The PDK used here is ASAP7 with modified .lib files: the timing, capacitance and power values were changed, while the .lef, .gds and wire RC files are unchanged. All results below are for the modified .lib, and differ from what the original PDK gives.

[config.mk]
export PLATFORM = asap7
export DESIGN_NAME = shift_reg
export DESIGN_NICKNAME = d
export VERILOG_FILES = /design/src/rtl/shift_pkg.sv /design/src/rtl/shift_cell.sv /design/src/rtl/shift_reg.sv
export SDC_FILE = /design/constraint.sdc
export NUM_CORES = 1
export LEC_CHECK = 0
export BC_NLDM_LIB_FILES = /design/modified/asap7sc7p5t_AO_RVT_FF_nldm_211120.lib /design/modified/asap7sc7p5t_INVBUF_RVT_FF_nldm_220122.lib /design/modified/asap7sc7p5t_OA_RVT_FF_nldm_211120.lib /design/modified/asap7sc7p5t_SIMPLE_RVT_FF_nldm_211120.lib /design/modified/asap7sc7p5t_SEQ_RVT_FF_nldm_220123.lib
export BUFFER_PORTS_ARGS = -buffer_cell BUFx2_ASAP7_75t_R
export CORE_AREA = 0.5 0.5 4.6 4.8
export CORNER = BC
export DETAILED_ROUTE_END_ITERATION = 8
export DIE_AREA = 0 0 5.1 5.3
export GPL_ROUTABILITY_DRIVEN = 1
export PLACE_DENSITY = 0.82
export SLEW_MARGIN = 0
export SYNTH_ARGS = -nofsm -noshare
export SYNTH_HDL_FRONTEND = slang
export SYNTH_SLANG_ARGS = --single-unit
[constraint.sdc]
# times in ps, capacitances in fF
create_clock -name clk -period 110 [get_ports clk]
set_input_delay 11 -clock clk [delete_from_list [all_inputs] [get_ports clk]]
set_output_delay 11 -clock clk [all_outputs]
set_load 5 [all_outputs]
[src/rtl/shift_pkg.sv]
// Shared constants for the shift_reg block.
//
// DIR_LEFT  : shift toward the MSB, zero fill at the LSB.
// DIR_RIGHT : shift toward the LSB, zero fill at the MSB.
package shift_pkg;

    localparam logic DIR_LEFT  = 1'b0;
    localparam logic DIR_RIGHT = 1'b1;

endpackage : shift_pkg

[src/rtl/shift_cell.sv]
// Next-state selector for one bit of the shift register.
// This cell is purely combinational. The flop that holds the bit is in shift_reg.
//
// Ports:
//   load  - 1 = take the parallel-load bit d; 0 = take a neighbour bit
//   dir   - shift direction (DIR_LEFT / DIR_RIGHT), ignored while load=1
//   d     - parallel-load bit for this position
//   lower - current value of the next less-significant bit (0 at bit 0)
//   upper - current value of the next more-significant bit (0 at bit N-1)
//   nxt   - value this bit takes on the next rising clock edge
module shift_cell
    import shift_pkg::*;
(
    input  logic load,
    input  logic dir,
    input  logic d,
    input  logic lower,
    input  logic upper,
    output logic nxt
);

    always_comb begin
        nxt = d;
        if (!load) begin
            // A left shift moves data toward the MSB, so this bit takes its lower neighbour.
            if (dir == DIR_LEFT) begin
                nxt = lower;
            end else begin
                nxt = upper;
            end
        end
    end

endmodule : shift_cell

[src/rtl/shift_reg.sv]
// N-bit parallel-load shift register with logical left and right shifts.
//
// Ports:
//   clk - clock; all updates happen on its rising edge
//   rst - asynchronous active-high reset; clears the register immediately
//   dir - 0 = shift left (toward MSB), 1 = shift right (toward LSB)
//   inp - 1 = load a in parallel (dir ignored), 0 = shift by one
//   a   - parallel load data
//   y   - register contents, driven straight from the flops
//
// Parameter N is the register width and must be at least 2.
// The block has no other state, no handshake and no status outputs.
module shift_reg #(
    parameter int N = 8
) (
    input  logic         clk,
    input  logic         rst,
    input  logic         dir,
    input  logic         inp,
    input  logic [N-1:0] a,
    output logic [N-1:0] y
);

    logic [N-1:0] r;
    logic [N-1:0] nxt;
    logic [N+1:0] pad;

    // The zero at each end of pad is the missing neighbour of an edge cell.
    // This makes the vacated bit fill with 0 in both directions.
    // Bit i of r is pad[i+1], so pad[i] is its lower neighbour and pad[i+2] is its upper neighbour.
    assign pad = {1'b0, r, 1'b0};

    for (genvar i = 0; i < N; i++) begin : g_cell
        shift_cell u_cell (
            .load  (inp),
            .dir   (dir),
            .d     (a[i]),
            .lower (pad[i]),
            .upper (pad[i+2]),
            .nxt   (nxt[i])
        );
    end

    always_ff @(posedge clk or posedge rst) begin
        if (rst) begin
            r <= '0;
        end else begin
            r <= nxt;
        end
    end

    assign y = r;

endmodule : shift_reg

[asap7_excerpts/config.mk]
# Excerpt of asap7/config.mk
# A value set with ?= is a default, which the design's own settings replace.
export DONT_USE_CELLS          = *x1p*_ASAP7* *xp*_ASAP7*
export DONT_USE_CELLS          += SDF* ICG*
export IO_PLACER_H             ?= M4
export IO_PLACER_V             ?= M5
export PLACE_DENSITY ?= 0.60
export MIN_ROUTING_LAYER       ?= M2
export MIN_CLK_ROUTING_LAYER   ?= M4
export MAX_ROUTING_LAYER       ?= M7
[asap7_excerpts/tech.lef]
# Excerpt of asap7/lef/asap7_tech_1x_201209.lef
LAYER M2
  TYPE ROUTING ;
  DIRECTION HORIZONTAL ;
  WIDTH 0.018 ;
  PITCH 0.045 0.036 ;
END M2
LAYER M3
  TYPE ROUTING ;
  DIRECTION VERTICAL ;
  PITCH 0.036 ;
  WIDTH 0.018 ;
END M3
LAYER M4
  TYPE ROUTING ;
  DIRECTION HORIZONTAL ;
  PITCH 0.048 ;
  WIDTH 0.024 ;
END M4
LAYER M5
  TYPE ROUTING ;
  DIRECTION VERTICAL ;
  PITCH 0.048 ;
  WIDTH 0.024 ;
END M5
LAYER M6
  TYPE ROUTING ;
  DIRECTION HORIZONTAL ;
  PITCH 0.064 ;
  WIDTH 0.032 ;
END M6
LAYER M7
  TYPE ROUTING ;
  DIRECTION VERTICAL ;
  PITCH 0.064 ;
  WIDTH 0.032 ;
  TYPE ROUTING ;
  DIRECTION VERTICAL ;
END M7
# Excerpt of asap7/lef/asap7sc7p5t_28_R_1x_220121a.lef
SITE asap7sc7p5t
  CLASS CORE ;
  SIZE 0.054 BY 0.270 ;
END asap7sc7p5t
[asap7_excerpts/setRC.tcl]
# Excerpt of asap7/setRC.tcl
# kohm/um and fF/um, for estimates until the routed wires are extracted.
set_layer_rc -layer M2 -resistance 4.62311E-02 -capacitance 1.84542E-01
set_layer_rc -layer M3 -resistance 3.63251E-02 -capacitance 1.53955E-01
set_layer_rc -layer M4 -resistance 2.03083E-02 -capacitance 1.89434E-01
set_layer_rc -layer M5 -resistance 1.93005E-02 -capacitance 1.71593E-01
set_layer_rc -layer M6 -resistance 1.18619E-02 -capacitance 1.76146E-01
set_layer_rc -layer M7 -resistance 1.25311E-02 -capacitance 1.47030E-01
set_wire_rc -signal -resistance 3.23151E-02 -capacitance 1.73323E-01
set_wire_rc -clock -resistance 5.13971E-02 -capacitance 1.44549E-01
[asap7_excerpts/modified/cells.lib]
/* modified .lib: these are not the original PDK's values */
/* An excerpt, not the whole library; the values are the modified ones that the flow read. Cells:
   for some kinds of gate, the type with the most instances after synthesis of run 1. It also covers
   part of the worst setup path after synthesis of run 1. Delay tables are given for some arcs of
   that path, cut to the rows and columns near its slews and loads. Of an arc's conditions, only
   those that set its delay on the path are kept. The other tables are samples, cut to their first
   index points. All files have the units and conditions of the first. Everything else is left out.
   */
/* /design/modified/asap7sc7p5t_AO_RVT_FF_nldm_211120.lib (modified) */
library (asap7sc7p5t_AO_RVT_FF_nldm_211120) {
  delay_model : table_lookup;
  capacitive_load_unit (1,ff);
  leakage_power_unit : "1pW";
  time_unit : "1ps";
  voltage_unit : "1V";
  nom_voltage : 0.77;
  lu_table_template (delay_template_7x7_x1) {
    variable_1 : input_net_transition;
    variable_2 : total_output_net_capacitance;
  }
  cell (AO21x1_ASAP7_75t_R) {
    area : 0.08748;
    leakage_power () {
      value : 79.5546;
    }
    pin (Y) {
      direction : output;
      function : "(A1 * A2) + (B)";
      max_capacitance : 46.08;
      timing () {
        related_pin : "B";
        timing_sense : positive_unate;
        timing_type : combinational;
        when : "(!A1 * A2)";
        cell_rise (delay_template_7x7_x1) {
          index_1 ("5, 10, 20");
          index_2 ("0.72, 1.44");
          values ( \
            "12.7219, 15.3476", \
            "14.5531, 17.1442", \
            "17.1626, 19.8073" \
          );
        }
      }
    }
    pin (A1) {
      direction : input;
      capacitance : 0.409205;
    }
    pin (A2) {
      direction : input;
      capacitance : 0.418554;
    }
    pin (B) {
      direction : input;
      capacitance : 0.418746;
    }
  }
}
/* /design/modified/asap7sc7p5t_INVBUF_RVT_FF_nldm_220122.lib (modified) */
library (asap7sc7p5t_INVBUF_RVT_FF_nldm_211120) {
  lu_table_template (delay_template_7x7_x1) {
    variable_1 : input_net_transition;
    variable_2 : total_output_net_capacitance;
  }
  power_lut_template (power_template_7x7_x1) {
    variable_1 : input_transition_time;
    variable_2 : total_output_net_capacitance;
  }
  cell (BUFx2_ASAP7_75t_R) {
    area : 0.0729;
    leakage_power () {
      value : 80.0203;
    }
    pin (Y) {
      direction : output;
      function : "A";
      max_capacitance : 92.16;
      internal_power () {
        related_pin : "A";
        rise_power (power_template_7x7_x1) {
          index_1 ("5, 10, 20");
          index_2 ("1.44, 2.88, 5.76");
          values ( \
            "0.247838, 0.259148, 0.271152", \
            "0.240419, 0.250268, 0.261696", \
            "0.234121, 0.241001, 0.247123" \
          );
        }
      }
    }
    pin (A) {
      direction : input;
      capacitance : 0.484715;
    }
  }
  cell (BUFx3_ASAP7_75t_R) {
    area : 0.08748;
    pin (Y) {
      direction : output;
      function : "A";
      max_capacitance : 92.16;
      timing () {
        related_pin : "A";
        timing_sense : positive_unate;
        timing_type : combinational;
        cell_rise (delay_template_7x7_x1) {
          index_1 ("5, 10");
          index_2 ("1.44, 2.88");
          values ( \
            "8.81532, 10.0857", \
            "9.97713, 11.231" \
          );
        }
      }
    }
    pin (A) {
      direction : input;
      capacitance : 0.582551;
    }
  }
  cell (INVx1_ASAP7_75t_R) {
    area : 0.04374;
    leakage_power () {
      value : 47.2935;
    }
    pin (Y) {
      direction : output;
      function : "!A";
      max_capacitance : 46.08;
      timing () {
        related_pin : "A";
        timing_sense : negative_unate;
        timing_type : combinational;
        cell_rise (delay_template_7x7_x1) {
          index_1 ("5, 10, 20");
          index_2 ("0.72, 1.44, 2.88");
          values ( \
            "5.97175, 8.24243, 12.6888", \
            "7.67116, 10.176, 14.6023", \
            "10.0762, 13.4033, 18.6462" \
          );
        }
      }
    }
    pin (A) {
      direction : input;
      capacitance : 0.567484;
    }
  }
}
/* /design/modified/asap7sc7p5t_OA_RVT_FF_nldm_211120.lib (modified) */
library (asap7sc7p5t_OA_RVT_FF_nldm_211120) {
  lu_table_template (delay_template_7x7_x1) {
    variable_1 : input_net_transition;
    variable_2 : total_output_net_capacitance;
  }
  power_lut_template (power_template_7x7_x1) {
    variable_1 : input_transition_time;
    variable_2 : total_output_net_capacitance;
  }
  cell (OA211x2_ASAP7_75t_R) {
    area : 0.11664;
    leakage_power () {
      value : 94.4882;
    }
    pin (Y) {
      direction : output;
      function : "(A1 * B * C) + (A2 * B * C)";
      max_capacitance : 92.16;
      timing () {
        related_pin : "B";
        timing_sense : positive_unate;
        timing_type : combinational;
        when : "(A1 * !A2 * C)";
        cell_rise (delay_template_7x7_x1) {
          index_1 ("5, 10, 20");
          index_2 ("1.44, 2.88");
          values ( \
            "25.1815, 28.8023", \
            "26.4659, 30.0857", \
            "29.1561, 32.7765" \
          );
        }
      }
      internal_power () {
        related_pin : "C";
        when : "(!A1 * A2 * B)";
        rise_power (power_template_7x7_x1) {
          index_1 ("5, 10, 20");
          index_2 ("1.44, 2.88, 5.76");
          values ( \
            "0.270896, 0.277977, 0.288877", \
            "0.268383, 0.275225, 0.286219", \
            "0.265265, 0.271046, 0.274417" \
          );
        }
      }
    }
    pin (A1) {
      direction : input;
      capacitance : 0.432933;
    }
    pin (A2) {
      direction : input;
      capacitance : 0.456335;
    }
    pin (B) {
      direction : input;
      capacitance : 0.349614;
    }
    pin (C) {
      direction : input;
      capacitance : 0.357809;
    }
  }
}
/* /design/modified/asap7sc7p5t_SIMPLE_RVT_FF_nldm_211120.lib (modified) */
library (asap7sc7p5t_SIMPLE_RVT_FF_nldm_250407) {
  lu_table_template (delay_template_7x7) {
    variable_1 : input_net_transition;
    variable_2 : total_output_net_capacitance;
  }
  cell (AND3x1_ASAP7_75t_R) {
    area : 0.08748;
    cell_leakage_power : 81.2477;
    leakage_power () {
      value : 81.2477;
    }
    pin (Y) {
      direction : output;
      function : "(A * B * C)";
      max_capacitance : 46.08;
      timing () {
        related_pin : "A";
        timing_sense : positive_unate;
        timing_type : combinational;
        cell_rise (delay_template_7x7) {
          index_1 ("5, 10");
          index_2 ("0.72, 1.44");
          values ( \
            "12.3465, 14.3531", \
            "13.3308, 15.3262" \
          );
        }
      }
    }
    pin (A) {
      direction : input;
      capacitance : 0.614123;
    }
    pin (B) {
      direction : input;
      capacitance : 0.5757;
    }
    pin (C) {
      direction : input;
      capacitance : 0.606692;
    }
  }
  cell (NAND2x1_ASAP7_75t_R) {
    area : 0.08748;
    cell_leakage_power : 62.0694;
    leakage_power () {
      value : 62.0694;
    }
    pin (Y) {
      direction : output;
      function : "(!A) + (!B)";
      max_capacitance : 46.08;
      timing () {
        related_pin : "A";
        timing_sense : negative_unate;
        timing_type : combinational;
        cell_rise (delay_template_7x7) {
          index_1 ("5, 10, 20, 40");
          index_2 ("0.72, 1.44");
          values ( \
            "8.53043, 10.7329", \
            "10.3334, 12.549", \
            "13.5237, 16.16", \
            "18.1418, 21.5299" \
          );
        }
      }
    }
    pin (A) {
      direction : input;
      capacitance : 0.722917;
    }
    pin (B) {
      direction : input;
      capacitance : 0.723969;
    }
  }
  cell (NOR2x1_ASAP7_75t_R) {
    area : 0.08748;
    cell_leakage_power : 32.5698;
    leakage_power () {
      value : 32.5698;
    }
    pin (Y) {
      direction : output;
      function : "(!A * !B)";
      max_capacitance : 46.08;
      timing () {
        related_pin : "A";
        timing_sense : negative_unate;
        timing_type : combinational;
        cell_rise (delay_template_7x7) {
          index_1 ("5, 10");
          index_2 ("0.72, 1.44, 2.88");
          values ( \
            "9.12969, 11.6715, 16.6431", \
            "10.7696, 13.3926, 18.389" \
          );
        }
      }
    }
    pin (A) {
      direction : input;
      capacitance : 0.827974;
    }
    pin (B) {
      direction : input;
      capacitance : 0.839184;
    }
  }
  cell (TIEHIx1_ASAP7_75t_R) {
    area : 0.04374;
    cell_leakage_power : 1.36646;
    leakage_power () {
      value : 1.36646;
    }
    pin (H) {
      direction : output;
      function : "1";
    }
  }
}
/* /design/modified/asap7sc7p5t_SEQ_RVT_FF_nldm_220123.lib (modified) */
library (asap7sc7p5t_SEQ_RVT_FF_nldm_220123) {
  lu_table_template (delay_template_7x7) {
    variable_1 : input_net_transition;
    variable_2 : total_output_net_capacitance;
  }
  power_lut_template (passive_power_template_7x1) {
    variable_1 : input_transition_time;
  }
  cell (DFFASRHQNx1_ASAP7_75t_R) {
    area : 0.37908;
    leakage_power () {
      value : 268.846;
    }
    pin (QN) {
      direction : output;
      function : "IQN";
      max_capacitance : 46.08;
      timing () {
        related_pin : "CLK";
        timing_sense : non_unate;
        timing_type : rising_edge;
        cell_fall (delay_template_7x7) {
          index_1 ("5, 10");
          index_2 ("0.72, 1.44, 2.88");
          values ( \
            "32.1397, 35.5878, 41.1458", \
            "33.488, 36.9406, 42.4992" \
          );
        }
      }
    }
    pin (CLK) {
      direction : input;
      capacitance : 0.377364;
      internal_power () {
        when : "(!D * !RESETN * !SETN * !QN)";
        rise_power (passive_power_template_7x1) {
          index_1 ("5, 10");
          values ( \
            "0.337845, 0.332957" \
          );
        }
      }
    }
    pin (D) {
      direction : input;
      capacitance : 0.467572;
    }
    pin (RESETN) {
      direction : input;
      capacitance : 0.602182;
    }
    pin (SETN) {
      direction : input;
      capacitance : 0.873345;
    }
    ff (IQN,IQNN) {
      clear : "!SETN";
      clocked_on : "CLK";
      next_state : "!D";
      preset : "!RESETN";
    }
  }
}
# results with the modified .lib
==> Use of the excerpt's cells after synthesis of run 1 <==
{ "synth_cell_usage": {"columns": ["lib_cell", "n", "area_um2"], "rows": [
  ["BUFx2", 10, 0.729],
  ["INVx1", 9, 0.394],
  ["DFFASRHQNx1", 8, 3.033],
  ["AO21x1", 7, 0.612],
  ["OA211x2", 6, 0.700],
  ["BUFx3", 6, 0.525],
  ["NAND2x1", 6, 0.525],
  ["AND3x1", 1, 0.087],
  ["NOR2x1", 1, 0.087],
  ["TIEHIx1", 1, 0.044],
  ["other types (3)", 4, 0.525],
  ["all cells", 59, 7.261]
]} }

==> Cell delays on the worst setup path before layout of run 1 <==
OpenSTA, ideal clock, no wires.
{ "synth_path_start": {"path_type": "flip-flop to flip-flop", "launch_clock_arrival_ps": 0.0} }
{ "synth_arcs": {"columns": ["lib_cell", "arc", "edge_in_out", "input_transition_ps", "fanout", "output_load_fF", "cell_delay_ps", "t_out_ps"], "rows": [
  ["DFFASRHQNx1", "CLK to QN", "rise to fall", 0.0, 2, 1.27, 33.4, 33.4],
  ["NAND2x1", "A to Y", "fall to rise", 15.8, 1, 0.35, 10.9, 44.3],
  ["OA211x2", "B to Y", "rise to rise", 10.7, 1, 0.41, 24.1, 68.4],
  ["AO21x1", "B to Y", "rise to rise", 9.0, 1, 0.58, 13.7, 82.1],
  ["BUFx3", "A to Y", "rise to rise", 8.6, 1, 0.47, 8.8, 90.9]
]} }
{ "synth_capture": {"arrival_ps": 90.9, "t_required_ps": 97.3, "path_slack_ps": 6.4} }

# results with the modified .lib
==> results of run 1 <==
-- worst min path at each step --
stage                       to  slack (ps)
after floorplan           y[0]          11
after global placement    y[6]          20
after detailed placement  y[6]          20
after CTS                 y[6]         0.3
after global routing      y[6]           2
final                     y[6]        -0.5
-- power by group --
| part | internal [mW] | switching [mW] | leakage, nW |
|---|---|---|---|
| registers | 0.100 | 0.00519 | 1.31 |
| clock network | 0.0401 | 0.0299 | 0.120 |
| logic | 0.0326 | 0.0404 | 2.28 |
| total | 0.173 | 0.0756 | 3.71 |
-- per-layer routing --
metal	wire [um]	vias up
M2	39	231
M1	-	184
M4	10	16
M7	0	-
M5	9	0
M3	46	41
M6	0	0
-- kinds of logic after synthesis --
logic type             share of synthesized area (%)
other                                          0.602
buffers and inverters                           28.1
and+or+nand+nor                                 9.64
AOI/OAI and AO/OA                               19.9
DFF                                             41.8
-- layout by cell type, fill, tap and decap left out, types with 6 or more instances in the layout --
master                   instances
BUFx2_ASAP7_75t_R               22
NAND2x1_ASAP7_75t_R              6
AO21x1_ASAP7_75t_R               7
OA211x2_ASAP7_75t_R              6
INVx1_ASAP7_75t_R                9
TIEHIx1_ASAP7_75t_R              8
DFFASRHQNx1_ASAP7_75t_R          8
-- layout make-up --
class / instances / area (sq um) / share of cell area, %
clock buffer: 3 / 0.219 / 2.57
inverter: 10 / 0.496 / 5.83
multi-input combinational: 22 / 2.14 / 25.2
sequential: 8 / 3.03 / 35.7
tap: 30 / 0.875 / 10.3
tie: 8 / 0.350 / 4.12
timing repair buffer: 19 / 1.39 / 16.3
-- worst register-to-register path: cells and delay by family (launching register included) --
family / cells / stage delay [ps]
AO/OA/AOI/OAI: 2 / 53
flip-flops: 1 / 36
AND/OR/NAND/NOR: 1 / 7
-- per-stage QoR --
step                area (sq um)  total power, mW
floorplan                   7.57            0.185
global placement            8.28            0.179
detailed placement          8.28            0.180
CTS                         8.50            0.251
global route                8.50            0.258
finish                      8.50            0.249
==> qor.txt, run 1 <==
Post-Place Setup Slack: 10.3 ps
CTS clk-pin slew, worst paths: 7 ps
achievable clock frequency: 9950 MHz
number of vias per cell: 4.72
Die ar.: 27.0 sq um
M2 Track Usage GR: 12.7%
power density of the placed cells: 29200 mW/mm^2
global routing M4 resource utilization: 0.708%
number of nets in the final layout: 84
most instantiated cells after synthesis: BUFx2_ASAP7_75t_R, INVx1_ASAP7_75t_R, DFFASRHQNx1_ASAP7_75t_R
max-slew violation count: 0
startpoint type of the worst setup path: flip-flop
maximum single-stage delay on the critical path: 36 ps
endpoint type of the worst setup path: flip-flop
count of state elements after synthesis: 8
final worst-path setup slack: 9.49 ps
result of the run: complete, but fails checks
worst voltage drop across the vdd grid: 0.00517 V
number of antenna repair diodes: 0
Main synth FF type: DFFASRHQNx1_ASAP7_75t_R
count of buffering cells on the critical path with inverters included: 0
worst reg2reg path depth: 3
violated checks: hold timing
largest net degree at the start of global routing: 15
total wire length: 107 um
CP Depth: 3
critical-path cell list: NAND2x1 -> OA211x2 -> AO21x1
H-Tree Depth: 1
Slew @ Worst Pin: 43.7 ps
endpoint arrival time on the critical path: 116 ps
post-detailed-placement half-perimeter wirelength: 86 um
Post-DRT Antenna Nets: 0
number of distinct standard cells referenced by the synthesized netlist: 13
Pre-antenna DRT Iters: 2
count of final setup violators: 0
M3 Track Usage GR: 8.81%
vias in the first global route: 444
Critical Path Start: y[2]
fin crit share: 91.4%
destination of the critical timing path: y[1]
global-route total usage across every layer: 5.50%
ports placed on the boundary: 20
growth of design area from synthesis to finish: 17.1%
clock latency of the later-clocked register in the worst-skew pair: 20 ps
post-cts resize count: 0
sequential element share of the synthesized area: 41.8%
fraction of final layout cells with drive strength greater than 1: 41.4%
library cell with the largest summed area after synthesis: DFFASRHQNx1_ASAP7_75t_R
final setup TNS: 0 ps
number of maximum-capacitance constraint violations: 0
number of hold violations in the final report: 8
class of the tightest hold or removal check: input port to asynchronous set/reset pin
leakage power total: 3.71 nW
buffers added on ports: 19
mean cell area of the mapped netlist: 0.123 sq um
FF-to-FF End: y[1]
placed cell count: 97
worst r2r src: y[2]
most crowded layer after global routing: M2
minimum hold slack: -0.502 ps
sink count of the clock tree: 8
number of vias after detailed routing: 472
Fill cells: 114
Syn Std Cell Area: 7.26 sq um
worst-case clock buffer depth: 2
wire length per cell: 1.07 um
CTS tree: built
crit path max-delay cell type: DFFASRHQNx1_ASAP7_75t_R
cells taking the most area after synthesis: DFFASRHQNx1_ASAP7_75t_R, BUFx2_ASAP7_75t_R, OA211x2_ASAP7_75t_R, AO21x1_ASAP7_75t_R, BUFx3_ASAP7_75t_R
required time of the critical path: 125 ps
wire length of the first global-routing pass: 166 um
chip height: 5.30 um
Floorplan Core Area: 16.4 sq um
Post-synth ARST share: 100%
crit path time final: 101 ps
max FFs per register: 8
Mapped Cells: 59
share of the synthesized area in the top cell type: 41.8%
most common cell in the netlist: BUFx2_ASAP7_75t_R
warnings from Yosys: 1
reg-to-reg setup timing slack: 9 ps
count of unresolved DRC violations after routing: 0
total congestion overflow after global routing: 0
Row Count: 15
Top Family by Delay on Critical Path: compound AO/OA/AOI/OAI gates
number of cells in the finished layout apart from fillers: 100
clock root buffer master: BUFx2_ASAP7_75t_R
count of routing violations after the opening detailed-route iteration: 5
RSZ-0062 raised after global routing: no
clock skew after layout: 0.718 ps
buffer count from post-CTS setup fixing: 0
Chip Width: 5.10 um
initial standard-cell utilization of the core: 44.3%
end-of-flow core utilization: 51.8%
weighted congestion reported at the end of routability-driven placement: 0.483
normalized max-slew margin: 86.3%
number of buffers inserted during clock tree synthesis: 3
biggest fanout along the worst timing path: 2
Setup CP Type: flip-flop to flip-flop
post-cts hold buffer count: 0
Note: power is estimated with default switching activity, not from simulation.
==> inputs of run 2 (changes only) <==
Settings changed: ABC_AREA set to 1, CORE_AREA 0.5 0.5 4.6 4.8 to unset, CORE_MARGIN set to 0.5, CORE_UTILIZATION set to 46, CTS_BUF_LIST set to BUFx2_ASAP7_75t_R BUFx4_ASAP7_75t_R BUFx8_ASAP7_75t_R, DIE_AREA 0 0 5.1 5.3 to unset, PLACE_DENSITY 0.82 to 0.84.
# results with the modified .lib
==> run 2 against run 1 <==
Maximum frequency increased by 6.3%. Count of clock-buffer cells in the layout unchanged. Wire length is 14% higher. The flow now finishes without violations.
==> qor.txt, run 2 <==
Compound-Gate Fraction of Synth Area: 21.0% (was 19.9%)
result of the run: completed (was complete, but fails checks)
worst reg2reg path depth: 3 (unchanged)
library cell with the largest summed area after synthesis: DFFASRHQNx1_ASAP7_75t_R (unchanged)
share of the synthesized area in the top cell type: 39.0% (was 41.8%)
sink count of the clock tree: 8 (unchanged)
end-of-flow core utilization: 58.4% (was 51.8%)
count of unresolved DRC violations after routing: 0 (unchanged)
dominant combinational cell family by area after synthesis: buffers and inverters (unchanged)
buffers added on ports: 19 (unchanged)
ports placed on the boundary: 20 (unchanged)
leakage power total: 4.30 nW (was 3.71 nW)
Syn Std Cell Area: 7.79 sq um (was 7.26 sq um)
area taken by multi-input logic gates: 2.95 sq um (was 2.14 sq um)
simple-gate area share of the yosys netlist: 16.9% (was 9.64%)
count of state elements after synthesis: 8 (unchanged)
Adder-Cell Fraction of Synth Area: 0% (unchanged)
maximum single-stage delay on the critical path: 39 ps (was 36 ps)
CP Depth: 2 (was 3)
post-detailed-placement half-perimeter wirelength: 99.8 um (was 86 um)
Slew @ Worst Pin: 47.9 ps (was 43.7 ps)
number of hold violations in the final report: 0 (was 8)
mean cell area of the mapped netlist: 0.130 sq um (was 0.123 sq um)
number of vias per cell: 4.74 (was 4.72)
weighted congestion reported at the end of routability-driven placement: 0.472 (was 0.483)
total wire length: 122 um (was 107 um)
growth of design area from synthesis to finish: 23.0% (was 17.1%)
count of final setup violators: 0 (unchanged)
FF-to-FF End: y[6] (was y[1])
reg-to-reg setup timing slack: 29 ps (was 9 ps)
Chip Width: 5.11 um (was 5.10 um)
Post-DP Area: 9.36 sq um (was 8.28 sq um)
Setup CP Type: flip-flop to output port (was flip-flop to flip-flop)
crit path time final: 94.6 ps (was 101 ps)
total congestion overflow after global routing: 0 (unchanged)
achievable clock frequency: 10600 MHz (was 9950 MHz)
endpoint type of the worst setup path: output port (was flip-flop)
endpoint arrival time on the critical path: 84 ps (was 116 ps)
warnings from Yosys: 1 (unchanged)
DRT M2 WL: 45 um (was 39 um)
Floorplan Core Area: 16.4 sq um (unchanged)
most frequent standard cell in the layout excluding fill and tap cells: BUFx2_ASAP7_75t_R (unchanged)
Top Family by Delay on Critical Path: flip-flops (was compound AO/OA/AOI/OAI gates)
count of buffering cells on the critical path with inverters included: 2 (was 0)
most instantiated cells after synthesis: AOI21x1_ASAP7_75t_R, BUFx2_ASAP7_75t_R, DFFASRHQNx1_ASAP7_75t_R, NAND2x1_ASAP7_75t_R, INVx2_ASAP7_75t_R (was BUFx2_ASAP7_75t_R, INVx1_ASAP7_75t_R, DFFASRHQNx1_ASAP7_75t_R)
power density of the placed cells: 27000 mW/mm^2 (was 29200 mW/mm^2)
normalized max-slew margin: 85.0% (was 86.3%)
Storage cell area: 3.03 sq um (unchanged)
Main synth FF type: DFFASRHQNx1_ASAP7_75t_R (unchanged)
initial standard-cell utilization of the core: 47.5% (was 44.3%)
largest net degree at the start of global routing: 11 (was 15)
post-cts hold buffer count: 0 (unchanged)
wire length of the first global-routing pass: 204 um (was 166 um)
M4 routed WL: 11 um (was 10 um)
RSZ-0062 raised after global routing: no (unchanged)
required time of the critical path: 99 ps (was 125 ps)
number of antenna repair diodes: 0 (unchanged)
number of nets in the final layout: 93 (was 84)
xor/xnor cell area share of the yosys netlist: 0% (unchanged)
Mapped Cells: 60 (was 59)
fin crit share: 86.0% (was 91.4%)
post-cts resize count: 0 (unchanged)
class of the tightest hold or removal check: input port to asynchronous set/reset pin (unchanged)
startpoint type of the worst setup path: flip-flop (unchanged)
count of routing violations after the opening detailed-route iteration: 0 (was 5)
most common cell in the netlist: AOI21x1_ASAP7_75t_R (was BUFx2_ASAP7_75t_R)
H-Tree Depth: 1 (unchanged)
clock skew after layout: 0.895 ps (was 0.718 ps)
final setup TNS: 0 ps (unchanged)
biggest fanout along the worst timing path: 2 (unchanged)
Die ar.: 26.2 sq um (was 27.0 sq um)
number of vias after detailed routing: 517 (was 472)
critical-path cell list: INVx2 -> BUFx2 (was NAND2x1 -> OA211x2 -> AO21x1)
total chip power: 0.259 mW (was 0.249 mW)
CTS tree: built (unchanged)
sequential element share of the synthesized area: 39.0% (was 41.8%)
Post-DRT Antenna Nets: 0 (unchanged)
crit path max-delay cell type: DFFASRHQNx1_ASAP7_75t_R (unchanged)
Fill cells: 104 (was 114)
vias in the first global route: 474 (was 444)
cells taking the most area after synthesis: DFFASRHQNx1_ASAP7_75t_R, AOI21x1_ASAP7_75t_R, NAND2x1_ASAP7_75t_R, BUFx2_ASAP7_75t_R, NOR2x1_ASAP7_75t_R (was DFFASRHQNx1_ASAP7_75t_R, BUFx2_ASAP7_75t_R, OA211x2_ASAP7_75t_R, AO21x1_ASAP7_75t_R, BUFx3_ASAP7_75t_R)
number of buffers inserted during clock tree synthesis: 3 (unchanged)
worst r2r src: y[5] (was y[2])
max FFs per register: 8 (unchanged)
number of distinct standard cells referenced by the synthesized netlist: 14 (was 13)
chip height: 5.11 um (was 5.30 um)
max-slew violation count: 0 (unchanged)
Row Count: 15 (unchanged)
Pre-antenna DRT Iters: 1 (was 2)
post-route cell area: 9.58 sq um (was 8.50 sq um)
Post-synth ARST share: 100% (unchanged)
DR WL M3: 55 um (was 46 um)
CTS clk-pin slew, worst paths: 8 ps (was 7 ps)
global-route total usage across every layer: 7.38% (was 5.50%)
worst-case clock buffer depth: 2 (unchanged)
fraction of final layout cells with drive strength greater than 1: 39.2% (was 41.4%)
clock root buffer master: BUFx2_ASAP7_75t_R (unchanged)
number of maximum-capacitance constraint violations: 0 (unchanged)
top library cells by usage in the layout, fill and taps aside: BUFx2_ASAP7_75t_R, AOI21x1_ASAP7_75t_R, NAND2x1_ASAP7_75t_R, DFFASRHQNx1_ASAP7_75t_R, TIEHIx1_ASAP7_75t_R (was BUFx2_ASAP7_75t_R, INVx1_ASAP7_75t_R, DFFASRHQNx1_ASAP7_75t_R, TIEHIx1_ASAP7_75t_R, AO21x1_ASAP7_75t_R)
worst voltage drop across the vdd grid: 0.00473 V (was 0.00517 V)
buffer count from post-CTS setup fixing: 0 (unchanged)
clock latency of the later-clocked register in the worst-skew pair: 19 ps (was 20 ps)
wire length per cell: 1.12 um (was 1.07 um)
[run 2: area by class of cell]
class | count | area share, %
sequential | 8 | 31.7
clock buffer | 3 | 2.28
tie | 8 | 3.65
timing repair buffer | 19 | 14.5
multi-input combinational | 29 | 30.7
tap | 30 | 9.13
inverter | 12 | 8.07
[run 2: cells by family after synthesis]
| group | Yosys count |
|---|---|
| AO/OA/AOI/OAI | 14 |
| AND/OR/NAND/NOR | 15 |
| other | 1 |
| flip-flops | 8 |
| buffers and inverters | 22 |
[run 2: layer usage]
metal,vias up,global-route usage [%],share of wire (%)
M1,202,-,-
M2,266,16.6,37
M3,37,12.4,45
M7,-,0,0
M6,0,0,0
M5,0,5.44,8.2
M4,12,2.36,9.0
[run 2: per-stage QoR]
step	hold slack (ps)	worst slack, ps	instances
2_1_floorplan	10.7	34.5	67
3_3_place_gp	20.0	30.7	106
3_5_place_dp	21.1	27.7	106
4_1_cts	1.21	14.7	109
5_1_grt	1.20	12.6	109
6_report	0.752	15.4	109
[run 2: worst max path at each step]
stage | slack, ps | startpoint | to
after floorplan | 35 | y[1] | y[2]
after global placement | 31 | inp | y[4]
after detailed placement | 28 | inp | y[6]
after CTS | 15 | y[6] | y[6]
after global routing | 13 | y[6] | y[6]
final | 15 | y[6] | y[6]
[run 2: power breakdown]
part / switching [mW] / leakage (nW) / total (mW) / internal, mW
sequential: 0.00496 / 1.34 / 0.108 / 0.103
clock: 0.0290 / 0.120 / 0.0691 / 0.0401
combinational: 0.0529 / 2.84 / 0.0815 / 0.0286
total: 0.0869 / 4.30 / 0.259 / 0.172
==> inputs of run 3 (changes only) <==
==> constraint.sdc (replaced) <==
# times in ps, capacitances in fF
create_clock -name clk -period 110 [get_ports clk]
set_input_delay 5.5 -clock clk [delete_from_list [all_inputs] [get_ports clk]]
set_output_delay 5.5 -clock clk [all_outputs]
set_load 5 [all_outputs]
# results with the modified .lib
==> run 3 against run 2 <==
First-iteration DRC count up 1. Die area unchanged. Flip-flop and latch count unchanged. Via count up 4.3%. Wire length up 2.5%. Clock power about the same. Utilization up 3.1 points. Setup slack better by 5.4 ps. Clock skew about the same. Maximum frequency up 6.1%. Critical path type unchanged.
==> qor.txt, run 3 (synthesized netlist as in run 2, its figures left out) <==
result of the run: completed (unchanged)
clock root buffer master: BUFx2_ASAP7_75t_R (unchanged)
top library cells by usage in the layout, fill and taps aside: BUFx2_ASAP7_75t_R, AOI21x1_ASAP7_75t_R, NAND2x1_ASAP7_75t_R, DFFASRHQNx1_ASAP7_75t_R, TIEHIx1_ASAP7_75t_R (unchanged)
buffers added on ports: 19 (unchanged)
achievable clock frequency: 11200 MHz (was 10600 MHz)
clock skew after layout: 0.903 ps (was 0.895 ps)
chip height: 5.11 um (unchanged)
max-slew violation count: 0 (unchanged)
CTS clk-pin slew, worst paths: 8 ps (about the same)
Setup CP Type: flip-flop to output port (unchanged)
number of antenna repair diodes: 0 (unchanged)
required time of the critical path: 105 ps (was 99 ps)
H-Tree Depth: 1 (unchanged)
power dissipated by switching net loads: 0.0879 mW (was 0.0869 mW)
count of routing violations after the opening detailed-route iteration: 1 (was 0)
startpoint type of the worst setup path: flip-flop (unchanged)
Row Count: 15 (unchanged)
sink count of the clock tree: 8 (unchanged)
wire length per cell: 1.08 um (was 1.12 um)
Die ar.: 26.2 sq um (unchanged)
endpoint type of the worst setup path: output port (unchanged)
share of total power consumed by net switching: 33.2% (was 33.6%)
Slew @ Worst Pin: 47.8 ps (was 47.9 ps)
worst-case clock buffer depth: 2 (unchanged)
number of maximum-capacitance constraint violations: 0 (unchanged)
number of vias per cell: 4.65 (was 4.74)
growth of design area from synthesis to finish: 29.6% (was 23.0%)
most frequent standard cell in the layout excluding fill and tap cells: BUFx2_ASAP7_75t_R (unchanged)
total wire length: 125 um (was 122 um)
Post-DRT Antenna Nets: 0 (unchanged)
Post-DP Area: 9.36 sq um (unchanged)
ports placed on the boundary: 20 (unchanged)
total congestion overflow after global routing: 0 (unchanged)
post-cts resize count: 0 (unchanged)
post-detailed-placement half-perimeter wirelength: 100 um (was 99.8 um)
number of vias after detailed routing: 539 (was 517)
count of unresolved DRC violations after routing: 0 (unchanged)
RSZ-0062 raised after global routing: no (unchanged)
clock latency of the later-clocked register in the worst-skew pair: 19 ps (about the same)
weighted congestion reported at the end of routability-driven placement: 0.472 (unchanged)
CTS tree: built (unchanged)
sequential group share of total power: 41.0% (was 41.9%)
largest net degree at the start of global routing: 11 (unchanged)
max FFs per register: 8 (unchanged)
wire length of the first global-routing pass: 211 um (was 204 um)
global-route total usage across every layer: 7.44% (was 7.38%)
Pre-antenna DRT Iters: 2 (was 1)
number of nets in the final layout: 100 (was 93)
endpoint arrival time on the critical path: 84 ps (about the same)
fin crit share: 81.0% (was 86.0%)
post-cts hold buffer count: 7 (was 0)
buffer count from post-CTS setup fixing: 0 (unchanged)
count of final setup violators: 0 (unchanged)
power density of the placed cells: 26200 mW/mm^2 (was 27000 mW/mm^2)
end-of-flow core utilization: 61.5% (was 58.4%)
Internal: 0.177 mW (was 0.172 mW)
clock network fraction of total power: 26.0% (was 26.7%)
leakage power total: 4.58 nW (was 4.30 nW)
biggest fanout along the worst timing path: 2 (unchanged)
worst voltage drop across the vdd grid: 0.00554 V (was 0.00473 V)
final setup TNS: 0 ps (unchanged)
class of the tightest hold or removal check: input port to flip-flop (was input port to asynchronous set/reset pin)
number of buffers inserted during clock tree synthesis: 3 (unchanged)
post-route cell area: 10.1 sq um (was 9.58 sq um)
combinational fraction of design power: 33.0% (was 31.5%)
number of hold violations in the final report: 0 (unchanged)
normalized max-slew margin: 85.1% (was 85.0%)
vias in the first global route: 511 (was 474)
Floorplan Core Area: 16.4 sq um (unchanged)
placed cell count: 106 (unchanged)
initial standard-cell utilization of the core: 47.5% (unchanged)
number of cells in the finished layout apart from fillers: 116 (was 109)
crit path time final: 89.1 ps (was 94.6 ps)
fraction of final layout cells with drive strength greater than 1: 44.2% (was 39.2%)
Chip Width: 5.11 um (unchanged)
[run 3: cell type report]
class / instances / area, sq um
Inverter: 12 / 0.773
Fill cell: 111 / 6.31
Tap cell: 30 / 0.875
Clock buffer: 3 / 0.219
Multi-Input combinational cell: 29 / 2.95
Timing Repair Buffer: 26 / 1.90
Sequential cell: 8 / 3.03
Tie cell: 8 / 0.350
[run 3: final timing paths]
check	startpoint	to	slack (ps)	cells after the start
worst max register to register	y[5]	y[6]	30	3
max in group asynchronous	rst	y[2]	96	3
worst max-delay path	y[6]	y[6]	21	2
min in group asynchronous	rst	y[7]	4	3
worst min-delay path	a[3]	y[3]	0.2	3
worst min register to register	y[6]	y[7]	44	2
[run 3: worst max-delay path, cell delays in order (launching register included)]
cell                     delay (ps)
DFFASRHQNx1_ASAP7_75t_R          39
INVx2_ASAP7_75t_R                 9
BUFx2_ASAP7_75t_R                15
[run 3: power groups by stage]
stage	Clock [mW]	Sequential, mW	Combinational [mW]
floorplan	0	0.109	0.0730
global placement	0	0.110	0.0810
detailed placement	0	0.110	0.0819
CTS	0.0702	0.109	0.0876
global route	0.0746	0.109	0.0917
finish	0.0688	0.109	0.0873
[run 3: metrics by stage]
stage	hold slack [ps]	setup WS (ps)	total power, mW
floorplan	5.23	34.5	0.182
global placement	14.5	31.5	0.191
detailed placement	15.7	29.5	0.192
CTS	0.128	20.2	0.266
global route	1.75	18.3	0.275
finish	0.241	20.9	0.265
[run 3: per-layer routing]
layer  wire length [um]  vias to the layer above  part of all wire, %  GRT usage [%]
M6                    0                        0                    0              0
M1                    -                      216                    -              -
M4                   10                       11                  8.0           2.54
M7                    0                        -                    0              0
M5                    6                        0                  4.8           3.94
M2                   47                      284                   38           17.2
M3                   60                       28                   48           13.3
